File: config.mk
export PLATFORM = ihp-sg13g2
export DESIGN_NAME = ws2812_bit_encoder
export DESIGN_NICKNAME = d
export VERILOG_FILES = /design/src/rtl/ws2812_bit_encoder.sv
export SDC_FILE = /design/constraint.sdc
export NUM_CORES = 1
export LEC_CHECK = 0
export BUFFER_PORTS_ARGS = -buffer_cell sg13g2_buf_4
export CORE_MARGIN = 30
export CORE_UTILIZATION = 30
export CTS_CLUSTER_SIZE = 7
export DETAILED_ROUTE_END_ITERATION = 8
export PLACE_DENSITY = 0.49
export REMOVE_ABC_BUFFERS = 1
export SYNTH_ARGS = -nofsm -noshare
export SYNTH_HDL_FRONTEND = slang
export SYNTH_SLANG_ARGS = --single-unit
File: constraint.sdc
create_clock -name clk -period 2.3 [get_ports clk]
set_input_delay 0.115 -clock clk [delete_from_list [all_inputs] [get_ports clk]]
set_output_delay 0.115 -clock clk [all_outputs]
set_load 0.01 [all_outputs]
File: src/rtl/ws2812_bit_encoder.sv
// One-wire LED serializer: 24-bit pixels in over valid/ready, NRZ pulse-width bits out MSB first,
// plus the low latch period on request. Optional underrun counter under WS2812_ENC_UNDERRUN_CNT_EN.
module ws2812_bit_encoder #(
   parameter int unsigned N_BITS       = 24,
   parameter int unsigned T0H_CYCLES   = 8,
   parameter int unsigned T1H_CYCLES   = 16,
   parameter int unsigned BIT_CYCLES   = 25,
   parameter int unsigned LATCH_CYCLES = 6000
) (
   input  logic              clk,
   input  logic              reset,
   input  logic [N_BITS-1:0] pixel_data,
   input  logic              pixel_valid,
   output logic              pixel_ready,
   input  logic              frame_end,
   output logic              busy,
   output logic              led_sdi
`ifdef WS2812_ENC_UNDERRUN_CNT_EN
   ,
   output logic [15:0]       underrun_count
`endif
);

   localparam int unsigned CYC_W = $clog2(BIT_CYCLES);
   localparam int unsigned LAT_W = $clog2(LATCH_CYCLES + 1);
   localparam int unsigned IDX_W = $clog2(N_BITS);

   if (!(T0H_CYCLES > 0 && T0H_CYCLES < T1H_CYCLES && T1H_CYCLES < BIT_CYCLES
         && LATCH_CYCLES >= BIT_CYCLES && N_BITS >= 2)) begin : g_param_check
      $error("ws2812_bit_encoder: illegal timing parameters");
   end

   typedef enum logic [1:0] {ST_IDLE, ST_SEND, ST_LATCH} state_e;

   state_e             state_q;
   logic [N_BITS-1:0]  shift_q;
   logic [IDX_W-1:0]   bit_idx_q;
   logic [CYC_W-1:0]   cyc_q;
   logic [LAT_W-1:0]   latch_cnt_q;
   logic               latch_pending_q;
   logic               led_sdi_q;
`ifdef WS2812_ENC_UNDERRUN_CNT_EN
   logic [15:0]        underrun_q;
`endif

   logic bit_last_c;
   logic pixel_last_c;
   logic accept_c;

   // Handshake decoded from state registers only; a pending latch holds off the next pixel.
   assign bit_last_c   = (cyc_q == CYC_W'(BIT_CYCLES - 1));
   assign pixel_last_c = (state_q == ST_SEND) && bit_last_c && (bit_idx_q == '0);
   assign pixel_ready  = !reset && ((state_q == ST_IDLE) || (pixel_last_c && !latch_pending_q));
   assign accept_c     = pixel_valid && pixel_ready;
   assign busy         = (state_q != ST_IDLE) || latch_pending_q;
   assign led_sdi      = led_sdi_q;
`ifdef WS2812_ENC_UNDERRUN_CNT_EN
   assign underrun_count = underrun_q;
`endif

   function automatic logic hi_level(input logic [CYC_W-1:0] c, input logic data_bit);
      return c < (data_bit ? CYC_W'(T1H_CYCLES) : CYC_W'(T0H_CYCLES));
   endfunction

   // led_sdi_q is loaded with the level of the cycle being entered so it lines up with state.
   always_ff @(posedge clk) begin
      if (reset) begin
         state_q         <= ST_IDLE;
         shift_q         <= '0;
         bit_idx_q       <= '0;
         cyc_q           <= '0;
         latch_cnt_q     <= '0;
         latch_pending_q <= 1'b0;
         led_sdi_q       <= 1'b0;
`ifdef WS2812_ENC_UNDERRUN_CNT_EN
         underrun_q      <= '0;
`endif
      end else begin
         led_sdi_q <= 1'b0;
         case (state_q)
            ST_IDLE: begin
               if (accept_c) begin
                  state_q         <= ST_SEND;
                  shift_q         <= pixel_data;
                  bit_idx_q       <= IDX_W'(N_BITS - 1);
                  cyc_q           <= '0;
                  latch_pending_q <= frame_end;
                  led_sdi_q       <= hi_level('0, pixel_data[N_BITS-1]);
               end else if (frame_end) begin
                  state_q     <= ST_LATCH;
                  latch_cnt_q <= '0;
               end
            end
            ST_SEND: begin
               if (frame_end) latch_pending_q <= 1'b1;
               if (!bit_last_c) begin
                  cyc_q     <= cyc_q + CYC_W'(1);
                  led_sdi_q <= hi_level(cyc_q + CYC_W'(1), shift_q[N_BITS-1]);
               end else if (bit_idx_q != '0) begin
                  cyc_q     <= '0;
                  bit_idx_q <= bit_idx_q - IDX_W'(1);
                  shift_q   <= {shift_q[N_BITS-2:0], 1'b0};
                  led_sdi_q <= hi_level('0, shift_q[N_BITS-2]);
               end else if (latch_pending_q) begin
                  state_q         <= ST_LATCH;
                  latch_pending_q <= 1'b0;
                  latch_cnt_q     <= '0;
               end else if (accept_c) begin
                  // Gapless reload: next pixel's MSB starts on the following cycle.
                  shift_q         <= pixel_data;
                  bit_idx_q       <= IDX_W'(N_BITS - 1);
                  cyc_q           <= '0;
                  latch_pending_q <= frame_end;
                  led_sdi_q       <= hi_level('0, pixel_data[N_BITS-1]);
               end else if (frame_end) begin
                  state_q         <= ST_LATCH;
                  latch_pending_q <= 1'b0;
                  latch_cnt_q     <= '0;
               end else begin
                  state_q <= ST_IDLE;
                  cyc_q   <= '0;
`ifdef WS2812_ENC_UNDERRUN_CNT_EN
                  if (underrun_q != 16'hFFFF) underrun_q <= underrun_q + 16'd1;
`endif
               end
            end
            ST_LATCH: begin
               if (latch_cnt_q == LAT_W'(LATCH_CYCLES - 1)) begin
                  state_q     <= ST_IDLE;
                  latch_cnt_q <= '0;
               end else begin
                  latch_cnt_q <= latch_cnt_q + LAT_W'(1);
               end
            end
            default: state_q <= ST_IDLE;
         endcase
      end
   end

endmodule
; Yosys cells after proc, flatten, opt, wreduce, memory -nomap -nowiden
; Index checks and enable logic that the tools add are counted.
[word_totals]
regBits = 51
out_inout_bits = 3
elab_cells = 95
in_bits = 28
[classes]
n_eq_ne = 13
n_reduce_logical = 20
add_sub_neg = 3
order_cmp = 3
n_mux = 49
[ops]
columns = operator, count
row1 = $mux 24, 4
row2 = $mux 13, 6
row3 = $mux 5, 13
row4 = $pmux 24 s2, 1
row5 = $pmux 13 s3, 1
row6 = $pmux 5 s2, 2
row7 = $mux 2, 8
row8 = $add 13x1->13 const B, 1
row9 = $eq 13x13->1 const B, 1
row10 = $mux 1, 11
row11 = $lt 1x5->1 const A, 2
row12 = $ne 2x2->1 const B, 4
row13 = $ne 3x3->1 const B, 2
row14 = $pmux 2 s3, 1
row15 = $reduce_and 3->1, 2
row16 = $add 5x1->5 const B, 1
row17 = $eq 5x5->1 const B, 1
row18 = $logic_and 1x1->1, 5
row19 = $logic_not 5->1, 1
row20 = $lt 5x5->1, 1
row21 = $ne 5x4->1 const B, 1
row22 = $reduce_and 5->1, 1
row23 = $reduce_bool 5->1, 1
row24 = $sub 5x1->5 const B, 1
row25 = 12 further kinds, 16

; Logic depth before layout (Yosys ltp)
; Gate-level depths: netlist of the first run.
[depth]
ltp_word = 12
mapped_depth = 8
mapped_depth_nobuf = 5

; Worst setup path before layout of the first run
; OpenSTA, ideal clock, no wires.
[synth_path]
kind = register to register
from = register bit_idx_q[2]
to = register shift_q[10]
period_less_slack_ns = 1.196
path_buffers = 2
stages_incl_launch_ff = 8
path_slack_ns = 1.104
arrival_time_ns = 1.057
setup_time_ns = 0.139
cell_sequence = dfrbpq_1 -> nor3_2 -> a21oi_2 -> a21o_2 -> a21o_1 -> buf_4 -> buf_4 -> a221oi_1
[synth_between]
elab_chain_cells = 11
word_cells_on_any_way = 14
[synth_rtl]
columns = element, line_no
row1 = from (decl), 37  ; logic [IDX_W-1:0] bit_idx_q;
row2 = from (signal assigned), 85  ; bit_idx_q <= IDX_W'(N_BITS - 1);
row3 = from (signal assigned), 101  ; bit_idx_q <= bit_idx_q - IDX_W'(1);
row4 = from (signal assigned), 111  ; bit_idx_q <= IDX_W'(N_BITS - 1);
row5 = $logic_not 5->1, 52  ; assign pixel_last_c = (state_q == ST_SEND) && bit_last_c && (bit_idx_q == '0);
row6 = $logic_and 1x1->1, 52
row7 = $logic_and 1x1->1, 53  ; assign pixel_ready = !reset && ((state_q == ST_IDLE) || (pixel_last_c && !latch_pending_q));
row8 = $logic_or 1x1->1, 53
row9 = $logic_and 1x1->1, 53
row10 = $logic_and 1x1->1, 54  ; assign accept_c = pixel_valid && pixel_ready;
row11 = $mux 24 (2 in series), n/a
row12 = $mux 24, 99  ; end else if (bit_idx_q != '0) begin
row13 = $mux 24, 96  ; if (!bit_last_c) begin
row14 = $pmux 24 s2, 80  ; case (state_q)
row15 = to (signal assigned), 84  ; shift_q <= pixel_data;
row16 = to (signal assigned), 102  ; shift_q <= {shift_q[N_BITS-2:0], 1'b0};
row17 = to (signal assigned), 110  ; shift_q <= pixel_data;
row18 = to (decl), 36  ; logic [N_BITS-1:0] shift_q;
; Several ways; a longest one is shown, not always the timed one. The select of a mux whose other input is x is not followed.
; A chain may end at the register's enable or synchronous reset.

; Final worst setup path of the first run
[layout_path]
from = register latch_pending_q
to = register shift_q[9]
[layout_between]
elab_chain_cells = 10
word_cells_on_any_way = 12
[layout_rtl]
columns = element, line_no
row1 = from (decl), 40  ; logic latch_pending_q;
row2 = from (signal assigned), 87  ; latch_pending_q <= frame_end;
row3 = from (signal assigned), 113  ; latch_pending_q <= frame_end;
row4 = $logic_not 1->1, 53
row5 = $logic_and 1x1->1, 53
row6 = $logic_or 1x1->1, 53
row7 = $logic_and 1x1->1, 53
row8 = $logic_and 1x1->1, 54
row9 = $mux 24 (4 in series), n/a
row10 = $pmux 24 s2, n/a
; Several ways; a longest one is shown, not always the timed one. The select of a mux whose other input is x is not followed.

==> run_results.csv, run 1 <==
group,metric,value,unit
sta,worstMarginPinSlew,0.374,ns
sta,setup_tns,0,ns
job,drv_cap,0,
drt,dr_total_vias,2858,
drt,routed-wl-metal3,5.42,mm
synthesis,synth_compound_area_share,23.0,%
cells_and_area,instances_no_fill,454,
synthesis,ys_types,38,
sta,slew_headroom,85.1,%
clocking,cts_setup_buffers,0,
drt,wl_metal4,319,um
synthesis,synth_area,5590,um^2
synthesis,ys.flop_type,"dfrbpq_1",
run_status,status,"completed",
clocking,clock_latency,0.24,ns
floorplan,start_util,30.2,%
floorplan,core-area,18500,um^2
place,dp_hpwl,8.98,mm
global_routing,grt-ovfl-total,0,
synthesis,synth.avg_cell_area,15.8,um^2
setup_path,arrival,1.78,ns
drt,viasPerCell,6.30,
place,port_buffers,30,
setup_path,crit_slowest_cell,"dfrbpq_1",
clocking,numCtsBuffers,9,
min_path,hold_class,"in -> reg",
clocking,cts_root_buf,"buf_4",
clocking,cts-resized-gates,0,
setup_path,path_max_fanout,8,
drt,ant_nets,0,
setup_path,required,2.40,ns
sta,grt_setup_unrepaired,"false",
cells_and_area,final_cell_mix,"dfrbpq_1 (51), tiehi (51), nor2_1 (41), buf_4 (39), o21ai_1 (33)",
clocking,cts.sinks,51,
drt,drt-metal2-wl,5.74,mm
sta,timing.final.max_slew_violations,0,
power_and_ir_drop,ir_drop,6800,uV
synthesis,synth_seq_area_share,44.7,%
place,dpl_cell_area,6250,um^2
global_routing,grt_pass1_vias,2847,
cells_and_area,n_antenna_cell,0,
power_and_ir_drop,powerDensity,302,nW/um^2
clocking,hold_buffers,0,
place,gp_congestion,0.504,
clocking,clock_path_buffers,2,
drt,drc_errors,0,
synthesis,synthCells,354,
synthesis,yosysWarnings,1,
place,placed_cells,440,
cells_and_area,drive_gt1_share,11.7,%
setup_path,startpoint_type,"flop",
global_routing,antenna_found_initial,0,
clocking,tritoncts,"done",
clocking,path_clk_slew,0.05,ns
drt,drt_iter0_markers,222,
setup_path,path_class,"reg -> reg",
drt,drt_wl_total,11.5,mm
sta,fin_skew,0.00502,ns
clocking,ctsHtreeMaxLevel,3,
setup_path,end_kind,"flop",
power_and_ir_drop,p_leak,774,nW
cells_and_area,area_growth,14.7,%
sta,fin_crit,1.68,ns
floorplan,die-area,38600,um^2
sta,finalHoldViolations,0,
sta,finalSetupViolCount,0,
floorplan,num_rows,36,
cells_and_area,nNetsFinal,479,
synthesis,synth-simple-area-share,22.4,%
floorplan,die_width,196,um
synthesis,synth_comb_area_leader,"compound AO/OA/AOI/OAI gates",
synthesis,ys_ff_latch,51,
drt,drtPass1Iterations,4,
global_routing,grt_first_pass_wirelength,18.3,mm
floorplan,taps,0,
floorplan,io_pins,31,
setup_path,worst_path_largest_cell_delay,0.26,ns
sta,finalCritPeriodShare,73.2,%
global_routing,grt_max_degree,9,
synthesis,muxShareOfSynthArea,1.30,%
cells_and_area,final_area,6410,um^2
drt,wl_per_cell,25.3,um
drt,topRoutingLayerUsed,"Metal4",
cells_and_area,fillCellCount,1223,
global_routing,grt.total_usage,4.03,%
synthesis,synthXorXnorAreaFrac,0.520,%
setup_path,cp_cell_sequence,"nor4_2 > nand4_1 > a21oi_2 > buf_2 > buf_1 > a22oi_1 > a221oi_1",
sta,fmax,594,MHz
sta,drv_fanout,0,
floorplan,fp.dieH,196,um
==> layout make-up <==
| class | count | area [um^2] | share of cell area, % |
|---|---|---|---|
| Sequential cell | 51 | 2500 | 39.0 |
| Tie cell | 51 | 370 | 5.77 |
| Timing Repair Buffer | 59 | 650 | 10.1 |
| Clock inverter | 5 | 27.2 | 0.425 |
| Inverter | 17 | 92.5 | 1.44 |
| Clock buffer | 9 | 131 | 2.04 |
| Multi-Input combinational cell | 262 | 2640 | 41.2 |
==> critical path: cells and delay by family, from the launching register on <==
kind / cells / cell delay, ns
AOI/OAI and AO/OA: 3 / 0.49
and+or+nand+nor: 2 / 0.42
buffers and inverters: 2 / 0.36
DFF: 1 / 0.26
==> report_power, final <==
group / switching, mW / internal (mW)
logic: 0.166 / 0.111
registers: 0.0336 / 1.27
clock network: 0.207 / 0.151
total: 0.407 / 1.53
==> worst paths after layout <==
kind | from | end | slack (ns) | cells past startpoint
min | reset | latch_pending_q | 0.06 | 2
max reg2reg | latch_pending_q | shift_q[9] | 0.62 | 7
max | latch_pending_q | shift_q[9] | 0.62 | 7
min reg2reg | latch_cnt_q[3] | latch_cnt_q[3] | 0.32 | 2
==> synthesized netlist by cell type (3+ instances only) <==
| master | number | area share (%) |
|---|---|---|
| a21o_1 | 4 | 0.91 |
| a21oi_1 | 24 | 3.9 |
| a21oi_2 | 3 | 0.78 |
| a221oi_1 | 26 | 6.8 |
| a22oi_1 | 26 | 5.0 |
| and2_1 | 6 | 0.97 |
| and3_1 | 3 | 0.68 |
| buf_1 | 6 | 0.78 |
| buf_2 | 3 | 0.49 |
| buf_4 | 3 | 0.78 |
| buf_8 | 8 | 3.4 |
| dfrbpq_1 | 51 | 45 |
| inv_1 | 17 | 1.7 |
| mux2_1 | 4 | 1.3 |
| nand2_1 | 25 | 3.2 |
| nand2b_1 | 6 | 0.97 |
| nand3_1 | 10 | 1.6 |
| nand4_1 | 8 | 1.6 |
| nor2_1 | 41 | 5.3 |
| nor2b_1 | 5 | 0.81 |
| nor3_1 | 10 | 1.6 |
| nor3_2 | 3 | 0.88 |
| nor4_1 | 7 | 1.4 |
| o21ai_1 | 33 | 5.4 |
| or2_1 | 6 | 0.97 |
==> per-stage QoR <==
step | hold WS, ns | util (%) | power (mW) | setup WS (ns)
3_3_place_gp | 0.294 | 33.8 | 1.60 | 0.706
3_5_place_dp | 0.304 | 33.8 | 1.60 | 0.637
6_report | 0.0569 | 34.7 | 1.94 | 0.616
5_1_grt | 0.0395 | 34.7 | 2.02 | 0.464
2_1_floorplan | 0.168 | - | 1.48 | 0.711
4_1_cts | 0.0492 | 34.7 | 1.96 | 0.615
==> cell families (layout without fill, tap and decap cells) <==
family	count (synthesis)	count (layout)
flops	51	51
mux	4	4
simple gates	139	139
buf+inv	40	90
xor+xnor	2	2
other cells	1	51
compound gates	117	117
==> state kept, by name (all words and copies together) (netlist names) <==
| signal | cells |
|---|---|
| cyc_q | 5 |
| state_q | 2 |
| latch_cnt_q | 13 |
| bit_idx_q | 5 |
| latch_pending_q | 1 |
| shift_q | 24 |
| led_sdi | 1 |
==> metal layers <==
metal	vias up	GRT usage, %
Metal1	1494	-
Metal2	1294	9.83
Metal3	70	6.62
Metal4	0	0
Metal5	-	0
No activity file was read; power rests on OpenSTA's default activity.
==> run 2: changes to the inputs <==
--- a/config.mk
+++ b/config.mk
@@ -5,12 +5,13 @@
 export SDC_FILE = /design/constraint.sdc
 export NUM_CORES = 1
 export LEC_CHECK = 0
+export ABC_AREA = 1
 export BUFFER_PORTS_ARGS = -buffer_cell sg13g2_buf_4
 export CORE_MARGIN = 30
 export CORE_UTILIZATION = 30
 export CTS_CLUSTER_SIZE = 7
 export DETAILED_ROUTE_END_ITERATION = 8
-export PLACE_DENSITY = 0.49
+export PLACE_DENSITY = 0.51
 export REMOVE_ABC_BUFFERS = 1
 export SYNTH_ARGS = -nofsm -noshare
 export SYNTH_HDL_FRONTEND = slang
==> constraint.sdc (replaced) <==
create_clock -name clk -period 1.3 [get_ports clk]
set_input_delay 0.065 -clock clk [delete_from_list [all_inputs] [get_ports clk]]
set_output_delay 0.065 -clock clk [all_outputs]
set_load 0.01 [all_outputs]
==> run 2 against run 1 <==
Net effect: the flow now finishes with violations (setup timing); sequential power increased by 95%; maximum frequency increased by 19%; worst hold slack got worse by 0.019 ns; non-clock buffer count increased by 77; count of clock-buffer cells in the layout unchanged; largest power group unchanged.
==> run_results.csv, run 2 <==
group,metric,value,unit
clocking,clock_path_buffers,2,
sta,setup_tns,-3.50,ns
synthesis,synth.top_cell.area_share,48.3,%
sta,grt_setup_unrepaired,"true",
setup_path,end_kind,"flop",
drt,drt_wl_total,10.6,mm
cells_and_area,final_common_cell,"buf_1",
drt,drtPass1Iterations,4,
place,dp_hpwl,8.05,mm
power_and_ir_drop,p_sw,1.26,mW
floorplan,start_util,30.8,%
power_and_ir_drop,powerDensity,668,nW/um^2
synthesis,ys.flop_type,"dfrbpq_1",
sta,finalWorstSetupSlack,-0.113,ns
drt,ant_nets,0,
global_routing,grt_first_pass_wirelength,16.9,mm
synthesis,synth_area_leader_cell,"dfrbpq_1",
floorplan,fp.dieH,191,um
cells_and_area,multi_input_comb_area,2340,um^2
run_status,status,"finished, violations left",
floorplan,io_pins,31,
drt,viasPerCell,5.18,
setup_path,path_max_fanout,8,
sta,slew_headroom,91.3,%
cells_and_area,final_cell_mix,"buf_1 (77), tiehi (51), dfrbpq_1 (49), buf_4 (40), a21oi_1 (39)",
job,drv_cap,0,
power_and_ir_drop,comb_power_share,33.3,%
sta,timing.final.max_slew_violations,0,
drt,drt_iter0_markers,85,
sta,fin_crit,1.41,ns
place,placed_cells,490,
floorplan,taps,0,
setup_path,arrival,1.52,ns
cells_and_area,reg_top3,"shift_q (24), latch_cnt_q (13)",
cells_and_area,area_growth,37.1,%
synthesis,synth.avg_cell_area,15.1,um^2
global_routing,grt_pass1_vias,2854,
sta,drv_fanout,0,
cells_and_area,instances_no_fill,526,
drt,drc_errors,0,
cells_and_area,largest_reg_flops,24,
cells_and_area,fillCellCount,1094,
power_and_ir_drop,p_leak,632,nW
floorplan,die_width,191,um
cells_and_area,drive_gt1_share,23.8,%
min_path,hold_class,"in -> reg",
clocking,numCtsBuffers,9,
synthesis,ys_types,28,
setup_path,path_class,"reg -> reg",
power_and_ir_drop,ir_drop,17400,uV
drt,dr_total_vias,2723,
clocking,ctsHtreeMaxLevel,3,
clocking,path_clk_slew,0.05,ns
power_and_ir_drop,netSwitchingFraction,26.5,%
clocking,cts_root_buf,"buf_4",
synthesis,ys_ff_latch,51,
power_and_ir_drop,p_seq_share,53.5,%
place,gp_congestion,0.497,
clocking,clock_latency,0.24,ns
global_routing,grt_max_degree,9,
clocking,tritoncts,"done",
floorplan,num_rows,34,
floorplan,core-area,16800,um^2
global_routing,grt.total_usage,3.97,%
sta,finalSetupViolCount,50,
cells_and_area,n_antenna_cell,0,
cells_and_area,top_register,"shift_q",
synthesis,yosysWarnings,1,
drt,wl_per_cell,20.2,um
synthesis,synthCells,342,
setup_path,crit_start,"bit_idx_q[0]",
synthesis,synth_most_common_cell,"dfrbpq_1",
setup_path,required,1.41,ns
synthesis,synth_seq_area_share,48.3,%
cells_and_area,nNetsFinal,551,
power_and_ir_drop,p_int,3.47,mW
sta,worstMarginPinSlew,0.219,ns
global_routing,antenna_found_initial,0,
place,port_buffers,30,
sta,fin_skew,0.00655,ns
cells_and_area,final_area,7090,um^2
cells_and_area,seqCellArea,2500,um^2
sta,finalHoldViolations,0,
setup_path,r2r_start,"bit_idx_q[0]",
sta,finalCritPeriodShare,109,%
power_and_ir_drop,pwr-share-clk,13.2,%
run_status,violations,"setup timing",
global_routing,grt-ovfl-total,0,
synthesis,synth_area,5170,um^2
synthesis,synth_area_leaders,"dfrbpq_1 (48%), a21oi_1 (8.6%), o21ai_1 (6.5%), a22oi_1 (5.5%), nand2_1 (5.2%)",
clocking,cts.sinks,51,
sta,fmax,708,MHz
synthesis,yosys-top-cells-count,"dfrbpq_1 (51), a21oi_1 (49), nand2_1 (37), o21ai_1 (37), inv_1 (34)",
place,dpl_cell_area,6400,um^2
floorplan,die-area,36600,um^2
min_path,worstHoldStart,"pixel_data[2]",
setup_path,startpoint_type,"flop",
[run 2: cell families (layout without fill, tap and decap cells)]
family	Yosys count	after routing	share of synthesized area [%]
AOI/OAI and AO/OA	118	118	22.2
buffers and inverters	52	186	8.71
other	1	51	0.140
xor gates and xnor gates	5	5	1.40
DFF	51	51	48.3
and+or+nand+nor	115	115	19.2
[run 2: timing repair]
action / 4_1_cts / 5_1_grt
hold buffers: 0 / 1
pin swaps: 8 / 9
resized for setup: 33 / 27
setup buffers: 12 / 11
hold endpoints to repair: 0 / 1
setup endpoints to repair: 51 / 52
[run 2: worst paths after layout]
path | endpoint | slack, ns | cells past startpoint
worst min register to register | latch_cnt_q[9] | 0.29 | 2
worst min-delay path | shift_q[2] | 0.04 | 3
worst max register to register | shift_q[17] | -0.11 | 13
worst max-delay path | shift_q[17] | -0.11 | 13
[run 2: metrics by stage]
step	hold WS [ns]	total power [mW]	util (%)	setup WS (ns)
after CTS	0.00495	4.60	40.7	-0.0870
after global routing	0.0152	4.99	42.2	-0.236
after global placement	0.258	3.77	38.2	-0.114
final	0.0377	4.73	42.2	-0.113
after floorplan	0.118	3.20	-	-0.400
after detailed placement	0.267	3.78	38.2	-0.130
[run 2: worst max-delay path: stages (launching register included)]
cell,delay (ns)
dfrbpq_2,0.20
nor2_2,0.07
nand3_1,0.08
buf_4,0.10
nor3_2,0.08
nand3_1,0.10
nand2_1,0.07
nand3_1,0.08
buf_4,0.11
buf_1,0.09
inv_4,0.06
buf_8,0.09
a22oi_1,0.07
a21oi_1,0.09
[run 2: area by class of cell]
type,count,share of cell area [%]
clock inverter,5,0.384
sequential,51,35.3
tie,51,5.22
timing repair buffer,136,21.3
multi-input combinational,238,33.0
clock buffer,9,1.84
inverter,36,2.94
[run 2: routing by layer]
| layer | global-route usage (%) | up-vias | wire [um] |
|---|---|---|---|
| Metal2 | 9.53 | 1176 | 5680 |
| Metal1 | - | 1525 | - |
| Metal5 | 0 | - | 0 |
| Metal3 | 6.62 | 22 | 4880 |
| Metal4 | 0 | 0 | 68 |
[run 2: power groups by stage]
| stage | Sequential (mW) | Clock, mW | Combinational [mW] |
|---|---|---|---|
| 6_report | 2.53 | 0.626 | 1.57 |
| 5_1_grt | 2.54 | 0.722 | 1.73 |
| 2_1_floorplan | 2.55 | 0 | 0.645 |
| 3_5_place_dp | 2.56 | 0 | 1.22 |
| 4_1_cts | 2.53 | 0.667 | 1.40 |
| 3_3_place_gp | 2.56 | 0 | 1.21 |
==> run 3: changes to the inputs <==
--- a/config.mk
+++ b/config.mk
@@ -11,7 +11,8 @@
 export CORE_UTILIZATION = 30
 export CTS_CLUSTER_SIZE = 7
 export DETAILED_ROUTE_END_ITERATION = 8
-export PLACE_DENSITY = 0.51
+export PLACE_DENSITY = 0.5
+export RECOVER_POWER = 100
 export REMOVE_ABC_BUFFERS = 1
 export SYNTH_ARGS = -nofsm -noshare
 export SYNTH_HDL_FRONTEND = slang
==> constraint.sdc (replaced) <==
create_clock -name clk -period 1.35 [get_ports clk]
set_input_delay 0.0675 -clock clk [delete_from_list [all_inputs] [get_ports clk]]
set_output_delay 0.0675 -clock clk [all_outputs]
set_load 0.01 [all_outputs]
==> run 3 against run 2 <==
Net effect: the run still ends with setup timing unresolved; sequential share of layout area rose by 2.2 points; non-clock buffer count decreased by 31; setup slack better by 0.061 ns; critical path depth decreased by 2; critical endpoint is now bit_idx_q[4].
==> run_results.csv, run 3 (synthesis results as in run 2) <==
group,metric,value,unit
floorplan,die_width,191,um
cells_and_area,final_cell_mix,"buf_1 (57), tiehi (51), dfrbpq_1 (50), buf_4 (42)",
global_routing,antenna_found_initial,0,
clocking,cts.sinks,51,
run_status,violations,"setup timing",
place,port_buffers,30,
floorplan,io_pins,31,
job,drv_cap,0,
cells_and_area,postLayoutCoreUtil,39.7,%
global_routing,grt_first_pass_wirelength,16.4,mm
sta,finalHoldViolations,0,
place,place_ws,-0.0471,ns
sta,fin_skew,0.0139,ns
power_and_ir_drop,netSwitchingFraction,27.1,%
power_and_ir_drop,p_int,3.16,mW
clocking,tritoncts,"done",
sta,fmax,713,MHz
power_and_ir_drop,pwr-share-clk,14.1,%
drt,ant_nets,0,
global_routing,grt.total_usage,3.88,%
sta,finalCritPeriodShare,104,%
setup_path,end_kind,"flop",
floorplan,taps,0,
cells_and_area,final_common_cell,"buf_1",
floorplan,fp.dieH,191,um
cells_and_area,nNetsFinal,520,
power_and_ir_drop,powerDensity,650,nW/um^2
setup_path,required,1.44,ns
drt,drt_wl_total,10.2,mm
drt,wl_per_cell,20.6,um
drt,drtPass1Iterations,4,
drt,viasPerCell,5.22,
cells_and_area,n_antenna_cell,0,
drt,drt_iter0_markers,83,
sta,finalSetupViolCount,35,
power_and_ir_drop,p_seq_share,56.2,%
power_and_ir_drop,power.total,4.33,mW
sta,timing.final.max_slew_violations,0,
clocking,clock_path_buffers,2,
cells_and_area,largest_reg_flops,24,
sta,finalWorstSetupSlack,-0.0518,ns
sta,whs,0.0383,ns
setup_path,arrival,1.49,ns
clocking,path_clk_slew,0.06,ns
floorplan,core-area,16800,um^2
setup_path,reg2reg_depth,11,
sta,fin_crit,1.40,ns
sta,slew_headroom,90.9,%
power_and_ir_drop,p_leak,653,nW
drt,drc_errors,0,
clocking,numCtsBuffers,9,
setup_path,startpoint_type,"flop",
cells_and_area,drive_gt1_share,22.2,%
clocking,clock_latency,0.24,ns
power_and_ir_drop,comb_power_share,29.7,%
power_and_ir_drop,p_sw,1.17,mW
place,placed_cells,466,
clocking,ctsHtreeMaxLevel,3,
drt,dr_total_vias,2586,
min_path,hold_class,"in -> reg",
cells_and_area,instances_no_fill,495,
setup_path,path_class,"reg -> reg",
floorplan,start_util,30.8,%
setup_path,path_max_fanout,7,
cells_and_area,area_growth,28.8,%
floorplan,num_rows,34,
sta,worstMarginPinSlew,0.229,ns
clocking,cts_root_buf,"buf_4",
global_routing,grt-ovfl-total,0,
power_and_ir_drop,ir_drop,13800,uV
global_routing,grt_max_degree,9,
cells_and_area,reg_top3,"shift_q (24), latch_cnt_q (13)",
floorplan,die-area,36600,um^2
place,dp_hpwl,7.88,mm
place,gp_congestion,0.499,
sta,grt_setup_unrepaired,"true",
sta,drv_fanout,0,
global_routing,grt_pass1_vias,2773,
min_path,holdPathStages,3,
cells_and_area,top_register,"shift_q",
run_status,status,"finished, violations left",
-- run 3: cell count changes in the layout (fill, tap and decap cells not counted), sizes merged --
| cell | previous run | this run |
|---|---|---|
| buf | 144 | 113 |
-- run 3: through the flow --
step	instance area (um^2)	setup TNS, ns
after floorplan	5280	-11.64
after global placement	6200	-0.187
after detailed placement	6200	-0.700
after CTS	6470	-0.448
after global routing	6660	-7.63
final	6660	-0.906
-- run 3: area by class of cell --
cell class	instances	area, um^2
clock buffers	9	131
clock inverters	5	27.2
fillers	1106	10100
inverters	36	201
multi-input cells	238	2340
flip-flops and latches	51	2500
tie cells	51	370
repair buffers	105	1090
-- run 3: final timing paths --
path	startpoint	endpoint	slack [ns]
max	bit_idx_q[1]	bit_idx_q[4]	-0.05
min	pixel_data[3]	shift_q[3]	0.04
max reg2reg	bit_idx_q[1]	bit_idx_q[4]	-0.05
min reg2reg	cyc_q[4]	cyc_q[4]	0.31
-- run 3: per-layer routing --
layer / wire length, um / share of wire [%] / track usage [%] / vias up
Metal2: 5400 / 53 / 9.33 / 1100
Metal5: 0 / 0 / 0 / -
Metal3: 4720 / 46 / 6.45 / 22
Metal4: 96 / 0.94 / 0 / 0
Metal1: - / - / - / 1464
-- run 3: timing repair --
action,in CTS,in global routing
setup buffers,7,7
hold buffers,0,1
setup endpoints to repair,44,52
gates cloned,0,0
pin swaps,5,8
gates resized for setup,16,31
endpoints found under the hold margin,0,1
-- run 3: worst max-delay path, cell delays in order, from the launching register on --
cell and delay, ns:
dfrbpq_2 0.20, nor2_2 0.06, nand3_1 0.12, nor3_2 0.13, nand3_1 0.12, nand2_1 0.07
nand3_1 0.08, buf_4 0.11, buf_1 0.08, nand2_2 0.07, nand2_2 0.08, a221oi_1 0.15
-- run 3: power groups by stage --
stage | combinational (mW) | sequential, mW | clock [mW]
final | 1.29 | 2.44 | 0.609
after global routing | 1.43 | 2.45 | 0.704
after CTS | 1.20 | 2.44 | 0.648
after detailed placement | 1.09 | 2.47 | 0
after global placement | 1.09 | 2.47 | 0
after floorplan | 0.622 | 2.46 | 0
